### src/rtl/aes_key_schedule_engine.sv
// Iterative AES-128/192/256 key expansion: one 32-bit word per clock, streaming the
// Nr+1 round keys in order over a valid/ready port.
module aes_key_schedule_engine #(
    parameter int unsigned ENABLE_192 = 1,
    parameter int unsigned ENABLE_256 = 1
) (
    input  logic         clk,
    input  logic         rst,
    input  logic         start,
    input  logic [1:0]   key_size,
    input  logic [255:0] key,
    output logic         rk_valid,
    input  logic         rk_ready,
    output logic [127:0] rk_data,
    output logic [3:0]   rk_index,
    output logic         busy,
    output logic         done,
    output logic         err
);

    localparam logic [0:255][7:0] SBOX = {
        128'h637c777bf26b6fc53001672bfed7ab76, 128'hca82c97dfa5947f0add4a2af9ca472c0,
        128'hb7fd9326363ff7cc34a5e5f171d83115, 128'h04c723c31896059a071280e2eb27b275,
        128'h09832c1a1b6e5aa0523bd6b329e32f84, 128'h53d100ed20fcb15b6acbbe394a4c58cf,
        128'hd0efaafb434d338545f9027f503c9fa8, 128'h51a3408f929d38f5bcb6da2110fff3d2,
        128'hcd0c13ec5f974417c4a77e3d645d1973, 128'h60814fdc222a908846eeb814de5e0bdb,
        128'he0323a0a4906245cc2d3ac629195e479, 128'he7c8376d8dd54ea96c56f4ea657aae08,
        128'hba78252e1ca6b4c6e8dd741f4bbd8b8a, 128'h703eb5664803f60e613557b986c11d9e,
        128'he1f8981169d98e949b1e87e9ce5528df, 128'h8ca1890dbfe6426841992d0fb054bb16
    };

    function automatic logic [31:0] sub_word(input logic [31:0] w);
        return {SBOX[w[31:24]], SBOX[w[23:16]], SBOX[w[15:8]], SBOX[w[7:0]]};
    endfunction

    function automatic logic [7:0] xtime(input logic [7:0] r);
        return {r[6:0], 1'b0} ^ (r[7] ? 8'h1b : 8'h00);
    endfunction

    typedef enum logic {IDLE, RUN} state_t;
    state_t state, state_nxt;

    logic [255:0] key_sr;
    logic [3:0]   nk, nr;
    logic [5:0]   widx, last_w;
    logic [2:0]   kmod;
    logic [7:0]   rcon;
    logic [31:0]  win  [0:7];
    logic [31:0]  wbuf [0:2];
    logic [31:0]  t_word, w_new;
    logic         legal, start_ok, start_bad, stall, adv, accept, last_acc;

    assign legal    = (key_size == 2'b00) ||
                      (key_size == 2'b01 && ENABLE_192 != 0) ||
                      (key_size == 2'b10 && ENABLE_256 != 0);
    assign last_w   = {nr, 2'b11};
    assign accept   = rk_valid & rk_ready;
    // only the key-completing word waits on the consumer
    assign stall    = (widx[1:0] == 2'b11) & rk_valid & ~rk_ready;
    assign adv      = (state == RUN) & (widx <= last_w) & ~stall;
    assign last_acc = (state == RUN) & accept & (rk_index == nr);
    assign busy     = (state == RUN);

    // win[0] holds w[i-1]; w[i-Nk] sits at tap Nk-1
    always_comb begin
        t_word = win[0];
        if (kmod == 3'd0)
            t_word = sub_word({win[0][23:0], win[0][31:24]}) ^ {rcon, 24'h0};
        else if (nk == 4'd8 && kmod == 3'd4)
            t_word = sub_word(win[0]);
        w_new = (widx < {2'b00, nk}) ? key_sr[255:224] : (win[3'(nk - 4'd1)] ^ t_word);
    end

    always_ff @(posedge clk or posedge rst) begin
        if (rst) state <= IDLE;
        else     state <= state_nxt;
    end

    always_comb begin
        state_nxt = state;
        start_ok  = 1'b0;
        start_bad = 1'b0;
        case (state)
            IDLE: if (start) begin
                if (legal) begin
                    start_ok  = 1'b1;
                    state_nxt = RUN;
                end else begin
                    start_bad = 1'b1;
                end
            end
            RUN:     if (last_acc) state_nxt = IDLE;
            default: state_nxt = IDLE;
        endcase
    end

    always_ff @(posedge clk or posedge rst) begin
        if (rst) begin
            key_sr   <= '0;
            nk       <= '0;
            nr       <= '0;
            widx     <= '0;
            kmod     <= '0;
            rcon     <= '0;
            rk_valid <= 1'b0;
            rk_data  <= '0;
            rk_index <= '0;
            done     <= 1'b0;
            err      <= 1'b0;
            for (int k = 0; k < 8; k++) win[k] <= '0;
            for (int k = 0; k < 3; k++) wbuf[k] <= '0;
        end else begin
            done <= last_acc;
            err  <= start_bad;
            if (start_ok) begin
                key_sr <= key;
                widx   <= '0;
                kmod   <= '0;
                rcon   <= 8'h01;
                case (key_size)
                    2'b00:   begin nk <= 4'd4; nr <= 4'd10; end
                    2'b01:   begin nk <= 4'd6; nr <= 4'd12; end
                    default: begin nk <= 4'd8; nr <= 4'd14; end
                endcase
            end
            if (accept) rk_valid <= 1'b0;
            if (adv) begin
                key_sr <= {key_sr[223:0], 32'h0};
                for (int k = 7; k > 0; k--) win[k] <= win[k-1];
                win[0] <= w_new;
                widx   <= widx + 6'd1;
                kmod   <= (kmod == 3'(nk - 4'd1)) ? 3'd0 : kmod + 3'd1;
                if (widx >= {2'b00, nk} && kmod == 3'd0) rcon <= xtime(rcon);
                if (widx[1:0] == 2'b11) begin
                    rk_data  <= {wbuf[0], wbuf[1], wbuf[2], w_new};
                    rk_valid <= 1'b1;
                    rk_index <= widx[5:2];
                end else begin
                    wbuf[widx[1:0]] <= w_new;
                end
            end
        end
    end

endmodule

### config.mk
export PLATFORM = asap7
export DESIGN_NAME = aes_key_schedule_engine
export DESIGN_NICKNAME = d
export VERILOG_FILES = /design/src/rtl/aes_key_schedule_engine.sv
export SDC_FILE = /design/constraint.sdc
export NUM_CORES = 2
export LEC_CHECK = 0
export BUFFER_PORTS_ARGS = -buffer_cell BUFx2_ASAP7_75t_R
export CAP_MARGIN = 20
export CORE_MARGIN = 1.2
export CORE_UTILIZATION = 45
export CORNER = BC
export DETAILED_ROUTE_END_ITERATION = 7
export GPL_TIMING_DRIVEN = 0
export MAX_ROUTING_LAYER = M5
export PLACE_DENSITY_LB_ADDON = 0.3
export RECOVER_POWER = 25
export SYNTH_ARGS = -nofsm -noshare
export SYNTH_HDL_FRONTEND = slang
export SYNTH_SLANG_ARGS = --single-unit
### constraint.sdc
# times in ps, capacitances in fF
create_clock -name clk -period 1940 [get_ports clk]
set_clock_uncertainty 20 [all_clocks]
set_input_delay 388 -clock clk [delete_from_list [all_inputs] [get_ports clk]]
set_output_delay 388 -clock clk [all_outputs]
set_load 10 [all_outputs]
==> impl_results.md <==
- Die area: slightly below 2000 um^2
- Asr flop ratio synth: 1.000
- Most frequent cells in the layout: BUFx2 (891), DFFASRHQNx1 (767), TIEHIx1 (767), AO21x1 (655)
- Slew @ Worst Pin: roughly 220 ps
- GRT overflow: 0
- Die height: 44.13 um
- Post-synthesis instance total: slightly below 6000
- #FFs+latches synth: between 700 and 800
- Synth top area share: 0.3711
- Hold_sp: win[62]
- Vias in the first global route: roughly 60000
- Worst setup startpoint: rst
- Clock Tree Buf Depth: 3
- CP Launch Type: input pin
- CTS tree: done
- Core area: around 1700 um^2
- Gr usage total: 0.2193
- Htree depth: 2
- Pre-Repair DR Iteration Count: 8
- Setup_tns: 0 ps
- # rows: about 150
- HP Class: flip-flop to flip-flop
- RSZ-0062 raised after global routing: false
- Top_reg_cell synth: DFFASRHQNx1
- Fmax: around 1.2 GHz
- Global placement routability congestion: between 0.8 and 0.9
- Dominant cells by area after synthesis: DFFASRHQNx1 (37%), AO21x1 (7.3%), OA21x2 (6.8%)
- Die Width: between 40 and 50 um
- Resized cells post-CTS: 0
- Fin crit period: around 850 ps
- Sequential area share after synthesis: 0.3711
- Commonest non-fill, non-tap cell in the layout: BUFx2
- Placed inst area: 861.6 um^2
- Reg2Reg Launch Point: kmod[0]
- NetSw: between 2000 and 3000 uW
- Worst IR Drop VDD: 1932 uV
- ANT cells: 0
- Switch share: 0.4955
- Cells after DPL: approximately 7400
- Cell-internal power: 2928 uW
- Via count: around 71000
- Worst skew pair latency: between 80 and 90 ps
- WL/cell: about 3.9 um
- Inserted Clock Buffers: 39
- Maximum fanout along the worst path: 59
- Run status: finished, final reports clean
- Leak: approximately 0.45 uW
- Port bufs: a little under 400
- Period utilisation layout: 0.4377
- HPWL Detailed: between 20 and 25 mm
- Largest net degree at the start of global routing: 62
- Root buffer cell: BUFx8
- Cell Area, Synth: about 780 um^2
- Data required, critical path: around 2000 ps
- Comb pwr share: 0.717
- Hold slack: roughly 19 ps
- R2r setup slk: between 1500 and 2000 ps
- Vias per std cell: between 9 and 10
- Max-cap viol count: 0
- Final wirelength: ~29 mm
- WP data arrival: 918 ps
- Crit path kind: input pin to async pin
- Library cells used by synthesis: 53
- Clock Sinks: between 700 and 800
- Post-CTS Setup Inserts: 0
- Power after layout: 5804 uW
- Final nets: 7318
- Fin cells: 7468
- Clock network power share: 0.078
- Yosys warnings: 1
- Critical path endpoint category: async pin
- Sequential Power Share: 0.206
- Syn Area/Cell: around 0.13 um^2
- Remaining antenna violation count: 0
- Synth area leader: DFFASRHQNx1
- Initial cell density of the core: 0.4555
- Number of remaining DRC errors: 0
- Max_slew headroom: 0.3005
- Area grow syn2layout: 11.94%
- Clock transition at path regs: between 15 and 20 ps
- Final Hold Vio Count: 0
- Share of cells above drive strength 1: 0.3352
- Hold_buf cts: 0
- Fillers: 8664
- I/O pin count: approximately 400
- Cell Pwr Density: 6618 nW/um^2
- Number of DRC markers in iteration 0: between 2000 and 3000
- Max-slew violations: 0
- Final instance area: slightly below 900 um^2
- First-pass GRT wire length: between 30 and 40 mm
- Finish-stage setup viols: 0
==> layout make-up <==
cell class / instances / area [um^2] / share of cell area
clock buffer: 60 / 15.70 / 0.01790
clock inverter: 10 / 1.750 / 0.001995
sequential: 767 / 290.8 / 0.3315
buffer: 603 / 48.23 / 0.05499
tie: 767 / 33.55 / 0.03825
tap: 383 / 11.17 / 0.01273
inverter: 472 / 20.94 / 0.02387
multi-input combinational: 3995 / 423.5 / 0.4829
timing repair buffer: 411 / 31.45 / 0.03586
==> flip-flops by register name, indices dropped and copies added (netlist names), 3 cells and up <==
register,cells
key_sr,256
nr,3
rk_data,128
win,256
wbuf,96
widx,6
nk,3
kmod,3
rk_index,4
rcon,8
==> cells by family (layout without fill, tap and decap cells) <==
family,after synthesis,after routing,share of synthesized area
AO/OA/AOI/OAI,2396,2396,0.3509
XOR/XNOR,50,50,0.01033
AND/OR/NAND/NOR,1538,1538,0.1774
buffers and inverters,1075,1556,0.08829
flip-flops,767,767,0.3711
adder cells (fa/ha/maj),11,11,0.001842
other,1,767,0.00005583
==> power groups by stage <==
stage / registers [uW] / clock network [uW] / logic, uW
2_1_floorplan: 1200 / 0 / 3310
3_3_place_gp: 1260 / 0 / 4020
3_5_place_dp: 1200 / 0 / 4030
4_1_cts: 1190 / 448 / 4040
5_1_grt: 1200 / 464 / 4200
6_report: 1190 / 450 / 4160
==> cells in the mapped netlist, drive strengths merged, types with 21 or more instances <==
cell type,number
AND2,304
AND3,160
AND4,47
AO21,655
AO22,221
AO221,141
AO31,21
AO32,65
AOI21,188
AOI211,36
AOI22,33
BUF,603
DFFASRHQN,767
INV,472
NAND2,524
NOR2,130
OA21,521
OA211,186
OA31,24
OAI21,144
OAI22,88
OR2,88
OR3,198
OR4,41
XNOR2,35
==> per-stage QoR <==
| stage | util | worst slack, ps |
|---|---|---|
| 4_1_cts | 0.5111 | 1339 |
| 5_1_grt | 0.5099 | 1091 |
| 3_3_place_gp | 0.4983 | -424.4 |
| 6_report | 0.5099 | 1091 |
| 3_5_place_dp | 0.5010 | 1275 |
| 2_1_floorplan | - | 49.77 |
==> layer usage <==
metal / vias to the layer above / routed length, um / global-route usage
M1: 22350 / - / -
M2: 37770 / 8518 / 0.3829
M3: 9121 / 13390 / 0.3360
M4: 1481 / 5622 / 0.07080
M5: 0 / 1299 / 0.03695
M6: 0 / 0 / -
M7: - / 0 / -
==> worst paths after layout <==
path | endpoint | cells after the start
setup / recovery | rk_data[85] | 7
hold / removal | win[62] | 1
setup reg to reg | wbuf[65] | 11
hold reg to reg | win[62] | 1
max in group clk | win[170] | 9
min in group asynchronous | key_sr[10] | 2
==> worst max-delay path, stage by stage <==
cell and delay [ps]:
BUFx2 11, INVx1 72, BUFx2 78, BUFx2 81, BUFx2 91, BUFx16f 40, BUFx16f 25
(Power assumes the default switching activity.)
